==> config.mk <==
export PLATFORM = ihp-sg13g2
export DESIGN_NAME = ts_uart_framer
export DESIGN_NICKNAME = d
export VERILOG_FILES = /design/src/rtl/ts_uart_pkg.sv /design/src/rtl/ts_fifo.sv /design/src/rtl/ts_uart_framer.sv
export SDC_FILE = /design/constraint.sdc
export NUM_CORES = 1
export LEC_CHECK = 0
export BUFFER_PORTS_ARGS = -buffer_cell sg13g2_buf_2
export CAP_MARGIN = 5
export CELL_PAD_IN_SITES_DETAIL_PLACEMENT = 1
export CELL_PAD_IN_SITES_GLOBAL_PLACEMENT = 2
export CORE_ASPECT_RATIO = 0.9
export CORE_MARGIN = 20
export CORE_UTILIZATION = 41
export DETAILED_ROUTE_END_ITERATION = 10
export GPL_ROUTABILITY_DRIVEN = 0
export PLACE_DENSITY_LB_ADDON = 0.3
export RECOVER_POWER = 50
export SETUP_SLACK_MARGIN = 0.15
export SLEW_MARGIN = 20
export SYNTH_ARGS = -nofsm -noshare
export SYNTH_HDL_FRONTEND = slang
export SYNTH_SLANG_ARGS = --single-unit
==> constraint.sdc <==
create_clock -name clk -period 1.13 [get_ports clk]
set_clock_uncertainty 0.1 [all_clocks]
set_input_delay 0.0565 -clock clk [delete_from_list [all_inputs] [get_ports clk]]
set_output_delay 0.0565 -clock clk [all_outputs]
set_load 0.02 [all_outputs]
==> src/rtl/ts_uart_pkg.sv <==
// Shared types and helpers for the timestamp UART framer.
// Build option: define TS_UART_FRAMER_CKSUM_EN to append an XOR checksum byte to every frame.
package ts_uart_pkg;

    typedef enum logic [1:0] {
        IDLE  = 2'd0,
        SYNC  = 2'd1,
        DATA  = 2'd2,
        CKSUM = 2'd3
    } state_e;

    localparam logic [7:0] SYNC_BYTE_DEF = 8'hA5;

    // Number of bytes on the wire for one record of ts_w bits.
    function automatic int frame_len(input int ts_w);
`ifdef TS_UART_FRAMER_CKSUM_EN
        return (ts_w / 8) + 2;
`else
        return (ts_w / 8) + 1;
`endif
    endfunction

    // One step of the running XOR checksum over the timestamp bytes.
    function automatic logic [7:0] cksum_step(input logic [7:0] acc, input logic [7:0] b);
        return acc ^ b;
    endfunction

endpackage

==> src/rtl/ts_fifo.sv <==
// Synchronous record FIFO: push, pop, full, empty and level, no write-to-read bypass.
// A push while full or a pop while empty is ignored.
module ts_fifo #(
    parameter int W     = 64,
    parameter int DEPTH = 4
) (
    input  logic                     clk,
    input  logic                     rst,
    input  logic                     push,
    input  logic [W-1:0]             wr_data,
    input  logic                     pop,
    output logic [W-1:0]             rd_data,
    output logic                     full,
    output logic                     empty,
    output logic [$clog2(DEPTH):0]   level
);

    localparam int AW = $clog2(DEPTH);
    localparam int LW = AW + 1;

    logic [W-1:0]  mem_r [DEPTH];
    logic [AW-1:0] wr_ptr_r;
    logic [AW-1:0] rd_ptr_r;
    logic [LW-1:0] level_r;
    logic          push_ok_s;
    logic          pop_ok_s;

    // Qualify requests against the registered occupancy.
    always_comb begin
        full      = (level_r == LW'(DEPTH));
        empty     = (level_r == {LW{1'b0}});
        push_ok_s = push & ~full;
        pop_ok_s  = pop & ~empty;
        rd_data   = mem_r[rd_ptr_r];
        level     = level_r;
    end

    // Storage array; contents need no reset because level gates every read.
    always_ff @(posedge clk) begin
        if (push_ok_s) begin
            mem_r[wr_ptr_r] <= wr_data;
        end
    end

    // Pointers and occupancy; simultaneous push and pop leave the level unchanged.
    always_ff @(posedge clk) begin
        if (rst) begin
            wr_ptr_r <= {AW{1'b0}};
            rd_ptr_r <= {AW{1'b0}};
            level_r  <= {LW{1'b0}};
        end else begin
            if (push_ok_s) begin
                wr_ptr_r <= wr_ptr_r + AW'(1);
            end
            if (pop_ok_s) begin
                rd_ptr_r <= rd_ptr_r + AW'(1);
            end
            case ({push_ok_s, pop_ok_s})
                2'b10:   level_r <= level_r + LW'(1);
                2'b01:   level_r <= level_r - LW'(1);
                default: level_r <= level_r;
            endcase
        end
    end

endmodule

==> src/rtl/ts_uart_framer.sv <==
// Buffers non-stallable 64-bit timestamps and streams each one to uart_tx as
// SYNC_BYTE, timestamp bytes MSB first and, optionally, an XOR checksum byte.
// Build option: TS_UART_FRAMER_CKSUM_EN enables the checksum byte and CKSUM state.
module ts_uart_framer
    import ts_uart_pkg::*;
#(
    parameter int         TS_W      = 64,
    parameter int         DEPTH     = 4,
    parameter logic [7:0] SYNC_BYTE = SYNC_BYTE_DEF,
    parameter int         DROP_W    = 16
) (
    input  logic                     clk,
    input  logic                     rst,
    input  logic                     ts_valid,
    input  logic [TS_W-1:0]          ts_data,
    input  logic                     tx_ready,
    output logic                     tx_valid,
    output logic [7:0]               tx_data,
    output logic [DROP_W-1:0]        drop_count,
    output logic [$clog2(DEPTH):0]   fifo_level
);

    localparam int NB = TS_W / 8;
    localparam int IW = $clog2(NB + 1);

    state_e             state_r;
    logic [TS_W-1:0]    shift_r;
    logic [IW-1:0]      idx_r;
    logic               tx_valid_r;
    logic [7:0]         tx_data_r;
    logic [DROP_W-1:0]  drop_r;
`ifdef TS_UART_FRAMER_CKSUM_EN
    logic [7:0]         cksum_r;
`endif

    logic               full_s;
    logic               empty_s;
    logic               push_s;
    logic               pop_s;
    logic               accept_s;
    logic               last_byte_s;
    logic [TS_W-1:0]    fifo_data_s;
    logic [TS_W-1:0]    shift_next_s;

    // Handshake decode; the full decision uses the registered level so a pop cannot rescue a push.
    always_comb begin
        push_s       = ts_valid & ~full_s;
        pop_s        = (state_r == IDLE) & ~empty_s;
        accept_s     = tx_valid_r & tx_ready;
        last_byte_s  = (idx_r == IW'(NB - 1));
        shift_next_s = shift_r << 8;
    end

    ts_fifo #(
        .W     (TS_W),
        .DEPTH (DEPTH)
    ) u_fifo (
        .clk     (clk),
        .rst     (rst),
        .push    (push_s),
        .wr_data (ts_data),
        .pop     (pop_s),
        .rd_data (fifo_data_s),
        .full    (full_s),
        .empty   (empty_s),
        .level   (fifo_level)
    );

    // Frame sequencer; tx_valid/tx_data are registered and only change on acceptance.
    always_ff @(posedge clk) begin
        if (rst) begin
            state_r    <= IDLE;
            shift_r    <= {TS_W{1'b0}};
            idx_r      <= {IW{1'b0}};
            tx_valid_r <= 1'b0;
            tx_data_r  <= 8'h00;
`ifdef TS_UART_FRAMER_CKSUM_EN
            cksum_r    <= 8'h00;
`endif
        end else begin
            case (state_r)
                IDLE: begin
                    if (!empty_s) begin
                        shift_r    <= fifo_data_s;
                        idx_r      <= {IW{1'b0}};
`ifdef TS_UART_FRAMER_CKSUM_EN
                        cksum_r    <= 8'h00;
`endif
                        state_r    <= SYNC;
                        tx_valid_r <= 1'b1;
                        tx_data_r  <= SYNC_BYTE;
                    end
                end
                SYNC: begin
                    if (accept_s) begin
                        state_r   <= DATA;
                        tx_data_r <= shift_r[TS_W-1 -: 8];
                    end
                end
                DATA: begin
                    if (accept_s) begin
                        shift_r <= shift_next_s;
                        idx_r   <= idx_r + IW'(1);
`ifdef TS_UART_FRAMER_CKSUM_EN
                        cksum_r <= cksum_step(cksum_r, tx_data_r);
`endif
                        if (last_byte_s) begin
`ifdef TS_UART_FRAMER_CKSUM_EN
                            state_r   <= CKSUM;
                            tx_data_r <= cksum_step(cksum_r, tx_data_r);
`else
                            state_r    <= IDLE;
                            tx_valid_r <= 1'b0;
                            tx_data_r  <= 8'h00;
`endif
                        end else begin
                            tx_data_r <= shift_next_s[TS_W-1 -: 8];
                        end
                    end
                end
`ifdef TS_UART_FRAMER_CKSUM_EN
                CKSUM: begin
                    if (accept_s) begin
                        state_r    <= IDLE;
                        tx_valid_r <= 1'b0;
                        tx_data_r  <= 8'h00;
                    end
                end
`endif
                default: begin
                    state_r    <= IDLE;
                    tx_valid_r <= 1'b0;
                    tx_data_r  <= 8'h00;
                end
            endcase
        end
    end

    // Saturating count of records dropped because the FIFO was full.
    always_ff @(posedge clk) begin
        if (rst) begin
            drop_r <= {DROP_W{1'b0}};
        end else if (ts_valid && full_s && (drop_r != {DROP_W{1'b1}})) begin
            drop_r <= drop_r + DROP_W'(1);
        end
    end

    assign tx_valid   = tx_valid_r;
    assign tx_data    = tx_data_r;
    assign drop_count = drop_r;

endmodule

Word-level counts from Yosys, hierarchy flattened
Memories as Yosys holds them, arrays and structs flattened. A register that Yosys moved wholly into a read port is not among the register bits. Index checks and enable logic that the tools add are counted.

Bits in registers: 102. Memory bits (writable): 256. Input bits: 68. Output and inout port bits: 28. Word-level logic and storage cells: 70. Memories: 1.

$add $sub $neg: 6. Equality and inequality tests: 11. Multiplexer cells: 25. Bitwise logic cells: 8. Reduce and logical (&&, ||, !) cells: 10.

Memory list: u_fifo.mem_r (words 4, bits a word 64, rd ports 1, clocked after Yosys merged registers in 1, write ports 1, RTL line ts_fifo.sv:21) `logic [W-1:0] mem_r [DEPTH];`.

Operator list (number): 64-bit two-way mux (2); 64-bit case mux with 2 select lines (1); 8-bit two-way mux (4); 8-bit case mux with 3 select lines (1); 16-bit by 1-bit adder with 16-bit output (second input constant) (1); 16-bit != test (second input constant) (1); 2-bit two-way mux (6); 4-bit two-way mux (2); 2-bit != test (second input constant) (4); 4-bit case mux with 2 select lines (1); 4-bit AND reduction (2); 2-bit case mux with 3 select lines (1); 3-bit case mux with 2 select lines (1); 3-bit AND reduction (2); 1-bit AND (5); 1-bit two-way mux (5); 2-bit by 1-bit adder with 2-bit output (second input constant) (2); 4-bit by 1-bit adder with 4-bit output (second input constant) (1); 2-bit by 1-bit == test with 1-bit output (second input constant) (2); 2-bit == test (second input constant) (2); 4-bit by 3-bit == test with 1-bit output (second input constant) (1); 2-bit nonzero test (2); 3-bit by 1-bit adder with 3-bit output (second input constant) (1); 3-bit == test (second input constant) (1); other kinds (6) (9).

Longest topological paths before layout
Gate-level depths: netlist of the first run.

Word-level depth: 6. Depth in mapped cells: 10.

Modules after synthesis
From an unflattened synthesis of the first run, not the netlist that was laid out.

Cell total of the unflattened synthesis: 1213. Area, all modules: 30717.3 um2.

By module, submodules not included: ts_fifo (instances 1, cells an instance 679, area each 21731.1 um2, sequential area each 12982.0 um2); ts_uart_framer (instances 1, cells an instance 534, area each 8986.2 um2, sequential area each 4653.9 um2).

Worst setup path before layout of the first run
Ideal clock, no wire load.

Kind: reg-to-reg. Start: register drop_r[3], in the netlist drop_count[3]. End: register drop_r[14], in the netlist drop_count[14]. Setup time: 0.125 ns. Data arrival time: 1.052 ns. Required time: 0.905 ns. Slack: -0.147 ns. Stages on the path, launching flop included: 8. Path buffers: 2. Clock period less this slack: 1.277 ns. Cell sequence: dfrbpq_1 buf_8 and4_1 nand4_1 buf_4 nor3_2 and4_1 nor3_2.

Longest elaborated chain between the ends: 2.

RTL lines: from (decl) (RTL line ts_uart_framer.sv:31) `logic [DROP_W-1:0] drop_r;`; from (signal assigned) (RTL line ts_uart_framer.sv:142) `drop_r <= {DROP_W{1'b0}};`; from (signal assigned) (RTL line ts_uart_framer.sv:144) `drop_r <= drop_r + DROP_W'(1);`; parallel branches: the longest is 2 deep, another holds 16-bit by 1-bit adder with 16-bit output.

Parallel ways; which one is timed is not known. A chain may end at the register's enable or synchronous reset.

Worst setup path after layout of the first run
Start: register u_fifo.level_r[1], in the netlist u_fifo.level[1]. End: memory u_fifo.mem_r[1][53].

Longest elaborated chain between the ends: 6.

RTL lines: from (decl) (RTL line ts_fifo.sv:24) `logic [LW-1:0] level_r;`; from (signal assigned) (RTL line ts_fifo.sv:50) `level_r <= {LW{1'b0}};`; from (signal assigned) (RTL line ts_fifo.sv:59) `2'b10: level_r <= level_r + LW'(1);`; from (signal assigned) (RTL line ts_fifo.sv:60) `2'b01: level_r <= level_r - LW'(1);`; 3-bit == test * (RTL line ts_fifo.sv:30) `full = (level_r == LW'(DEPTH));`; 1-bit NOT * (RTL line ts_fifo.sv:32, ts_uart_framer.sv:47); 1-bit AND (RTL line ts_uart_framer.sv:47) `push_s = ts_valid & ~full_s;`; 1-bit AND * (RTL line ts_fifo.sv:32) `push_ok_s = push & ~full;`; 1-bit two-way mux * (RTL line ts_fifo.sv:40) `if (push_ok_s) begin`; 1-bit two-way mux (not written as such) * (RTL line ts_fifo.sv:41) `mem_r[wr_ptr_r] <= wr_data;`; to (decl) (RTL line ts_fifo.sv:21).

Mark *: on every way between the ends. The rest lies on a longest branch, timed or not.

==> results of run 1 <==
==> sequential cells by signal, summed over array words and instances (netlist names), 2 cells and up, named ones only <==
name	count
u_fifo.wr_ptr_r	2
u_fifo.mem_r	256
shift_r	64
u_fifo.level	3
state_r	2
tx_data	8
idx_r	4
drop_count	16
u_fifo.rd_ptr_r	2
==> per-layer routing <==
layer	vias to the layer above	track usage, %	wire [um]
Metal2	4891	18.80	31800
Metal1	5773	-	-
Metal3	49	12.79	25940
Metal4	4	0	258
Metal5	-	0	18
==> power by group through the flow <==
stage / clock [mW] / combinational (mW) / sequential (mW)
2_1_floorplan: 0 / 6.54 / 22.8
3_3_place_gp: 0 / 8.39 / 23.2
3_5_place_dp: 0 / 8.51 / 23.3
4_1_cts: 11.2 / 9.44 / 23.2
5_1_grt: 11.7 / 10.2 / 23.4
6_report: 11.2 / 9.55 / 23.1
==> worst paths after layout <==
path | from | end | slack, ns | depth (start not counted)
worst max register to register | u_fifo.level[1] | u_fifo.mem_r[1][53] | -0.20 | 8
worst max-delay path | u_fifo.level[1] | u_fifo.mem_r[1][53] | -0.20 | 8
worst min register to register | shift_r[10] | shift_r[10] | 0.18 | 2
worst min-delay path | tx_ready | state_r[0] | 0.05 | 5
==> logic make-up after synthesis <==
kind of cell	Yosys count	synth area share [%]
simple gates	232	6.782
xor+xnor	15	0.7260
mux	324	23.86
flops	360	58.81
other cells	1	0.02420
compound gates	168	5.196
buf+inv	98	4.604
==> area by class of cell <==
class / count / area [um^2]
multi-input cells: 739 / 11390
repair buffers: 401 / 6394
clock buffers: 57 / 2586
flip-flops and latches: 360 / 17670
tie cells: 360 / 2613
fillers: 4136 / 31400
inverters: 7 / 38.10
==> cells in the mapped netlist (4+ instances only) <==
library cell / count / area share (%)
mux4_1: 64 / 8.1
dfrbpq_1: 360 / 59
nor2_2: 4 / 0.15
buf_8: 36 / 2.8
nor3_1: 10 / 0.30
o21ai_1: 113 / 3.4
or2_1: 5 / 0.15
xnor2_1: 12 / 0.58
nand2b_1: 51 / 1.5
nand3_1: 18 / 0.54
a22oi_1: 9 / 0.33
buf_1: 27 / 0.65
inv_1: 7 / 0.13
buf_4: 8 / 0.39
nor2_1: 30 / 0.73
nor2b_1: 13 / 0.39
nor3_2: 4 / 0.22
mux2_1: 260 / 16
nand2_1: 70 / 1.7
nor4_1: 8 / 0.29
and2_1: 4 / 0.12
buf_2: 20 / 0.61
a21oi_1: 42 / 1.3
==> per-stage QoR <==
step | area, um^2 | util, % | hold WS [ns] | power, mW
CTS | 40320 | 55.94 | -0.1374 | 43.85
detailed placement | 34970 | 48.51 | 0.1765 | 31.78
finish | 40690 | 56.44 | 0.04898 | 43.83
floorplan | 33620 | - | 0.08560 | 29.34
global route | 40690 | 56.44 | 0.04124 | 45.32
global placement | 34970 | 48.51 | 0.1715 | 31.57
==> worst register-to-register path: stages (launching register included) <==
cell	delay [ns]
dfrbpq_2	0.19
nor2_2	0.04
a21oi_2	0.14
buf_2	0.13
nand2_2	0.07
nor2_2	0.13
buf_8	0.16
buf_16	0.10
mux2_1	0.16
==> repair_timing <==
action                                  4_1_cts  5_1_grt
hold buffers                                 65        1
gates resized for setup                     132       36
endpoints found under the setup margin      358      361
setup buffers                                31       14
pin swaps                                    24       23
hold endpoints to repair                    260        4
gates cloned                                  0        0
==> results.cfg, run 1 <==
[power_and_ir_drop]
intPower_mw = 35.05
p_comb_share_pct = 21.8
power.leakage_nw = 2158
pwr-share-clk_pct = 25.5
switchingPower_mw = 8.779
swShare_pct = 20.03
ir_drop_mv = 13.55
p_per_area_mw_per_mm2 = 1077
seq_power_share_pct = 52.8

[sta]
drv_fanout = 0
fmax_ghz = 0.7537
hold_viol = 0
rsz0062_at_grt = true
tightest_slew_ns = 0.2264
min_period_ns = 1.327
drv_slew = 0
slew_headroom_pct = 90.97
period_share_pct = 117.4
setup_slack_ns = -0.1968
tns_ns = -45.45
finalSetupViolCount = 354

[die]
die_area_mm2 = 0.09641
core_area_mm2 = 0.07209
die_h_um = 296.6
rows = 67
io_pins = 96
die-width_um = 325.1
start_util_pct = 41.60
n_tap_cell = 0

[layout]
final_cells = 1924
final_nets = 1991
antenna_cells = 0
final_cell_mix = tiehi, dfrbpq_1, mux2_1
drive_gt1_share_pct = 21.26
area.growth.synth_to_final_pct = 35.66
layout_commonest_cell = tiehi

[setup_path]
crit_buf_inv = 3
cpPeakStageDelay_ns = 0.19
required_ns = 1.18
critPathKind = register to register
worst_ep_arrival_time_ns = 1.38
worstSetupEndpointType = register
cp-start-kind = register
crit_fanout = 8
path_common_cell = nor2_2
worstPathCellList = nor2_2 -> a21oi_2 -> buf_2 -> nand2_2 -> nor2_2 -> buf_8 -> buf_16 -> mux2_1
critPathSlowestCell = dfrbpq_2
critPathTopFamily = buffers and inverters

[global_routing]
track_usage_pct = 7.752
grt_max_degree = 9
grt-ovfl-total = 0
grt_antenna_before_repair = 0
grt_pass1_vias = 12350
grt_first_pass_wirelength_um = 88970

[place]
place_hpwl_um = 42460
io_buffers = 95
dp_cells = 1756
placement.setup.worst_slack_ns = -0.1751

[drt]
num_vias = 10720
first_pass_iters = 4
drcViolationCount = 0
via_per_inst = 5.570
post_drt_wl_per_cell_um = 30.16
ant_nets = 0
wirelength_um = 58020
drtIter0Drc = 315

[run_status]
status = finished with violations
violations = setup timing

[cts]
clock_sinks = 360
cts_tree = built
clkTransAtPathRegs_ns = 0.03
clk_latency_ns = 0.27
cts-root-buf = buf_16
cts.path.max_buffers = 3
cts_max_level = 3
cts_buffers = 54

[run]
maxCapViolations = 0

[yosys]
avgSynthCellArea_um2 = 25.03
synthFlopType = dfrbpq_1
synth.distinct_cells = 37
synth_seq_area_share_pct = 58.81
syn_inst = 1198
yosys_warnings = 1
ys_seq_elements = 360
netlist_area_mm2 = 0.02999

[worst_hold_path]
hold_class = input pin to register
Note: power is estimated with default switching activity, not from simulation.
==> run 2, diff against run 1 <==
--- a/config.mk
+++ b/config.mk
@@ -12,10 +12,11 @@
 export CORE_ASPECT_RATIO = 0.9
 export CORE_MARGIN = 20
 export CORE_UTILIZATION = 41
+export CTS_BUF_LIST = sg13g2_buf_16
 export DETAILED_ROUTE_END_ITERATION = 10
 export GPL_ROUTABILITY_DRIVEN = 0
 export PLACE_DENSITY_LB_ADDON = 0.3
-export RECOVER_POWER = 50
+export RECOVER_POWER = 25
 export SETUP_SLACK_MARGIN = 0.15
 export SLEW_MARGIN = 20
 export SYNTH_ARGS = -nofsm -noshare
==> results.cfg, run 2 (synthesized netlist as in run 1, its figures left out) <==
[die]
start_util_pct = 41.60
core_area_mm2 = 0.07209
rows = 67
io_pins = 96
die-width_um = 325.1
n_tap_cell = 0
die_area_mm2 = 0.09641
die_h_um = 296.6

[cts]
cts_tree = built
cts_max_level = 3
clock_sinks = 360
clk_latency_ns = 0.27
clkTransAtPathRegs_ns = 0.03
cts.path.max_buffers = 3
cts_buffers = 54
cts-root-buf = buf_16

[sta]
min_period_ns = 1.328
tightest_slew_ns = 0.2230
drv_fanout = 0
hold_viol = 0
rsz0062_at_grt = true
finalSetupViolCount = 354
holdWs_ns = 0.04897
tns_ns = -45.14
slew_headroom_pct = 91.11
setup_slack_ns = -0.1975
fmax_ghz = 0.7533
period_share_pct = 117.5
drv_slew = 0

[setup_path]
path_common_cell = nor2_2
cpPeakStageDelay_ns = 0.19
crit_fanout = 8
crit_buf_inv = 3
worstPathCellList = nor2_2 -> a21oi_2 -> buf_2 -> nand2_2 -> nor2_2 -> buf_8 -> buf_16 -> mux2_1
worstSetupEndpointType = register
worst_ep_arrival_time_ns = 1.38
critPathTopFamily = buffers and inverters
ff2ff_path_depth = 8
cp_num_cells = 8
critPathSlowestCell = dfrbpq_2
critPathKind = register to register
cp-start-kind = register
required_ns = 1.18

[layout]
largest_reg_flops = 256
fill_cells = 4133
drive_gt1_share_pct = 21.67
layout_commonest_cell = tiehi
final_cells = 1924
antenna_cells = 0
finish.utilization_pct = 56.46
final_cell_mix = tiehi, dfrbpq_1, mux2_1
top_register = u_fifo.mem_r
final_nets = 1991
area.growth.synth_to_final_pct = 35.71

[power_and_ir_drop]
p_per_area_mw_per_mm2 = 1076
ir_drop_mv = 13.55
power.leakage_nw = 2158

[global_routing]
grt_pass1_vias = 12350
grt_max_degree = 9
grt_first_pass_wirelength_um = 88970
track_usage_pct = 7.752
grt_antenna_before_repair = 0
grt-ovfl-total = 0

[drt]
wl_metal4_um = 234
ant_nets = 0
wirelength_um = 58030
post_drt_wl_per_cell_um = 30.16
via_per_inst = 5.574
first_pass_iters = 5
drcViolationCount = 0
dr_wl_metal3_um = 25910
drtIter0Drc = 339
num_vias = 10720
metal2_length_um = 31860

[place]
place_hpwl_um = 42460
io_buffers = 95
dp_cells = 1756
placement.setup.worst_slack_ns = -0.1751

[run]
maxCapViolations = 0

[run_status]
violations = setup timing
status = finished with violations

[worst_hold_path]
hold_depth = 5
hold_class = input pin to register
## run 2: where the power goes
part           internal, mW  switching [mW]  total (mW)
sequential             21.8            1.31        23.1
clock                  7.33            3.80        11.1
combinational          5.90            3.64        9.55
## run 2: final cells by class
cell class / instances / area [um^2] / share of cell area (%)
repair buffers: 401 / 6408 / 15.75
multi-input cells: 739 / 11390 / 27.98
tie cells: 360 / 2613 / 6.419
inverters: 7 / 38.10 / 0.09362
flip-flops and latches: 360 / 17670 / 43.41
clock buffers: 57 / 2586 / 6.353
## run 2: routing by layer
layer / vias to the layer above / part of all wire, % / GRT usage [%]
Metal1: 5774 / - / -
Metal2: 4900 / 55 / 18.80
Metal3: 46 / 45 / 12.79
Metal4: 4 / 0.40 / 0
Metal5: - / 0.029 / 0
## run 2: final timing paths
kind                        start             endpoint  slack (ns)
setup / recovery  u_fifo.level[1]  u_fifo.mem_r[1][31]       -0.20
hold reg to reg       shift_r[10]          shift_r[10]        0.18
setup reg to reg  u_fifo.level[1]  u_fifo.mem_r[1][31]       -0.20
hold / removal           tx_ready           state_r[0]        0.05
## run 2: worst reg2reg max path, delay by kind of cell (launching register included)
family	cells	stage delay (ns)
flops	1	0.19
mux	1	0.16
buf+inv	3	0.39
simple gates	3	0.24
compound gates	1	0.14
## run 2: metrics by stage
step / power (mW) / cell area, um^2
4_1_cts: 43.85 / 40320
3_5_place_dp: 31.78 / 34970
5_1_grt: 45.33 / 40700
2_1_floorplan: 29.34 / 33620
6_report: 43.81 / 40700
3_3_place_gp: 31.57 / 34970
## run 2: repair_timing
item,in CTS,in global routing
pin swaps,24,23
setup buffers,31,14
gates cloned,0,0
hold buffers,65,1
gates resized for setup,132,36
hold endpoints to repair,260,4
setup endpoints to repair,358,361
==> run 3, diff against run 2 <==
--- a/config.mk
+++ b/config.mk
@@ -11,7 +11,7 @@
 export CELL_PAD_IN_SITES_GLOBAL_PLACEMENT = 2
 export CORE_ASPECT_RATIO = 0.9
 export CORE_MARGIN = 20
-export CORE_UTILIZATION = 41
+export CORE_UTILIZATION = 29
 export CTS_BUF_LIST = sg13g2_buf_16
 export DETAILED_ROUTE_END_ITERATION = 10
 export GPL_ROUTABILITY_DRIVEN = 0
==> results.cfg, run 3 (synthesized netlist as in run 1, its figures left out) <==
[run_status]
status = finished with violations
violations = setup timing

[layout]
fill_cells = 6525
final_cell_mix = tiehi, dfrbpq_1, mux2_1
final_cells = 1929
top_register = u_fifo.mem_r
area.growth.synth_to_final_pct = 36.84
drive_gt1_share_pct = 20.84
antenna_cells = 0
final_nets = 1996
finish.instance_area_mm2 = 0.04104
layout_commonest_cell = tiehi
largest_reg_flops = 256

[power_and_ir_drop]
p_comb_share_pct = 21.6
p_per_area_mw_per_mm2 = 1066
seq_power_share_pct = 52.8
pwr-share-clk_pct = 25.6
intPower_mw = 35.01
power.leakage_nw = 4033
switchingPower_mw = 8.743
swShare_pct = 19.98
ir_drop_mv = 14.87
power_mw = 43.76

[sta]
tightest_slew_ns = 0.2965
rsz0062_at_grt = true
fmax_ghz = 0.7691
period_share_pct = 115.1
holdWs_ns = 0.04837
slew_headroom_pct = 88.17
drv_slew = 0
tns_ns = -38.42
min_period_ns = 1.300
setup_slack_ns = -0.1702
hold_viol = 0
drv_fanout = 0
finalSetupViolCount = 351

[cts]
cts_buffers = 54
clock_sinks = 360
cts.path.max_buffers = 3
cts_max_level = 3
clk_latency_ns = 0.28
cts_tree = built
clkTransAtPathRegs_ns = 0.03
cts-root-buf = buf_16

[drt]
post_drt_wl_per_cell_um = 30.82
via_per_inst = 5.471
drcViolationCount = 0
wirelength_um = 59440
drtIter0Drc = 300
first_pass_iters = 4
num_vias = 10550
ant_nets = 0

[global_routing]
grt_pass1_vias = 12230
grt-ovfl-total = 0
grt_max_degree = 9
grt_antenna_before_repair = 0
track_usage_pct = 5.955
grt_first_pass_wirelength_um = 90320

[die]
start_util_pct = 29.31
core_area_mm2 = 0.1023
die-width_um = 379.0
die_h_um = 345.1
io_pins = 96
rows = 80
n_tap_cell = 0
die_area_mm2 = 0.1308

[setup_path]
required_ns = 1.19
cp-start-kind = register
worst_ep_arrival_time_ns = 1.36
critPathKind = register to register
crit_fanout = 8
worstSetupEndpointType = register

[run]
maxCapViolations = 0

[place]
place_hpwl_um = 44370
dpl_cell_area_mm2 = 0.03539
io_buffers = 95
dp_cells = 1765

[worst_hold_path]
hold_class = input pin to register
run 3: timing repair:
item,CTS,global route
gates resized for setup,103,42
hold buffers,65,1
setup buffers,30,11
setup endpoints to repair,358,365
hold endpoints to repair,262,4
pin swaps,15,18
run 3: critical path, stage by stage, from the launching register on:
cell and delay (ns):
dfrbpq_2 0.19, nor2_2 0.04, a21oi_2 0.13, buf_1 0.11
nand2_2 0.06, nor2_2 0.11, buf_2 0.11, buf_8 0.09
buf_16 0.08, mux2_1 0.15
run 3: metrics by stage:
stage	setup WS [ns]	util, %
global placement	-0.2025	34.58
CTS	-0.1795	39.58
global route	-0.3113	40.10
detailed placement	-0.2321	34.58
finish	-0.1702	40.10
floorplan	-0.09691	-
run 3: power groups by stage:
stage | registers, mW | clock network (mW) | logic (mW)
after floorplan | 22.8 | 0 | 6.54
after global placement | 23.2 | 0 | 8.89
after detailed placement | 23.3 | 0 | 8.99
after CTS | 23.1 | 11.4 | 9.53
after global routing | 23.4 | 11.9 | 10.3
final | 23.1 | 11.2 | 9.46
run 3: per-layer routing:
metal	part of all wire [%]	wire, um	global-route usage, %	vias up
Metal3	45	26770	9.930	24
Metal4	0.27	161	0.02603	0
Metal1	-	-	-	5790
Metal5	0	0	0	-
Metal2	55	32510	14.30	4739
run 3: cell type report:
class / instances / area (um^2) / area share (%)
sequential: 360 / 17670 / 43.05
multi-input combinational: 739 / 11300 / 27.54
timing repair buffer: 406 / 6833 / 16.65
tie: 360 / 2613 / 6.366
clock buffer: 57 / 2586 / 6.300
inverter: 7 / 38.10 / 0.09284
run 3: final timing paths:
path	startpoint	to	slack (ns)	depth (start not counted)
min reg2reg	shift_r[37]	shift_r[37]	0.18	2
max reg2reg	u_fifo.level[1]	u_fifo.mem_r[1][8]	-0.17	9
max	u_fifo.level[1]	u_fifo.mem_r[1][8]	-0.17	9
min	tx_ready	state_r[0]	0.05	5
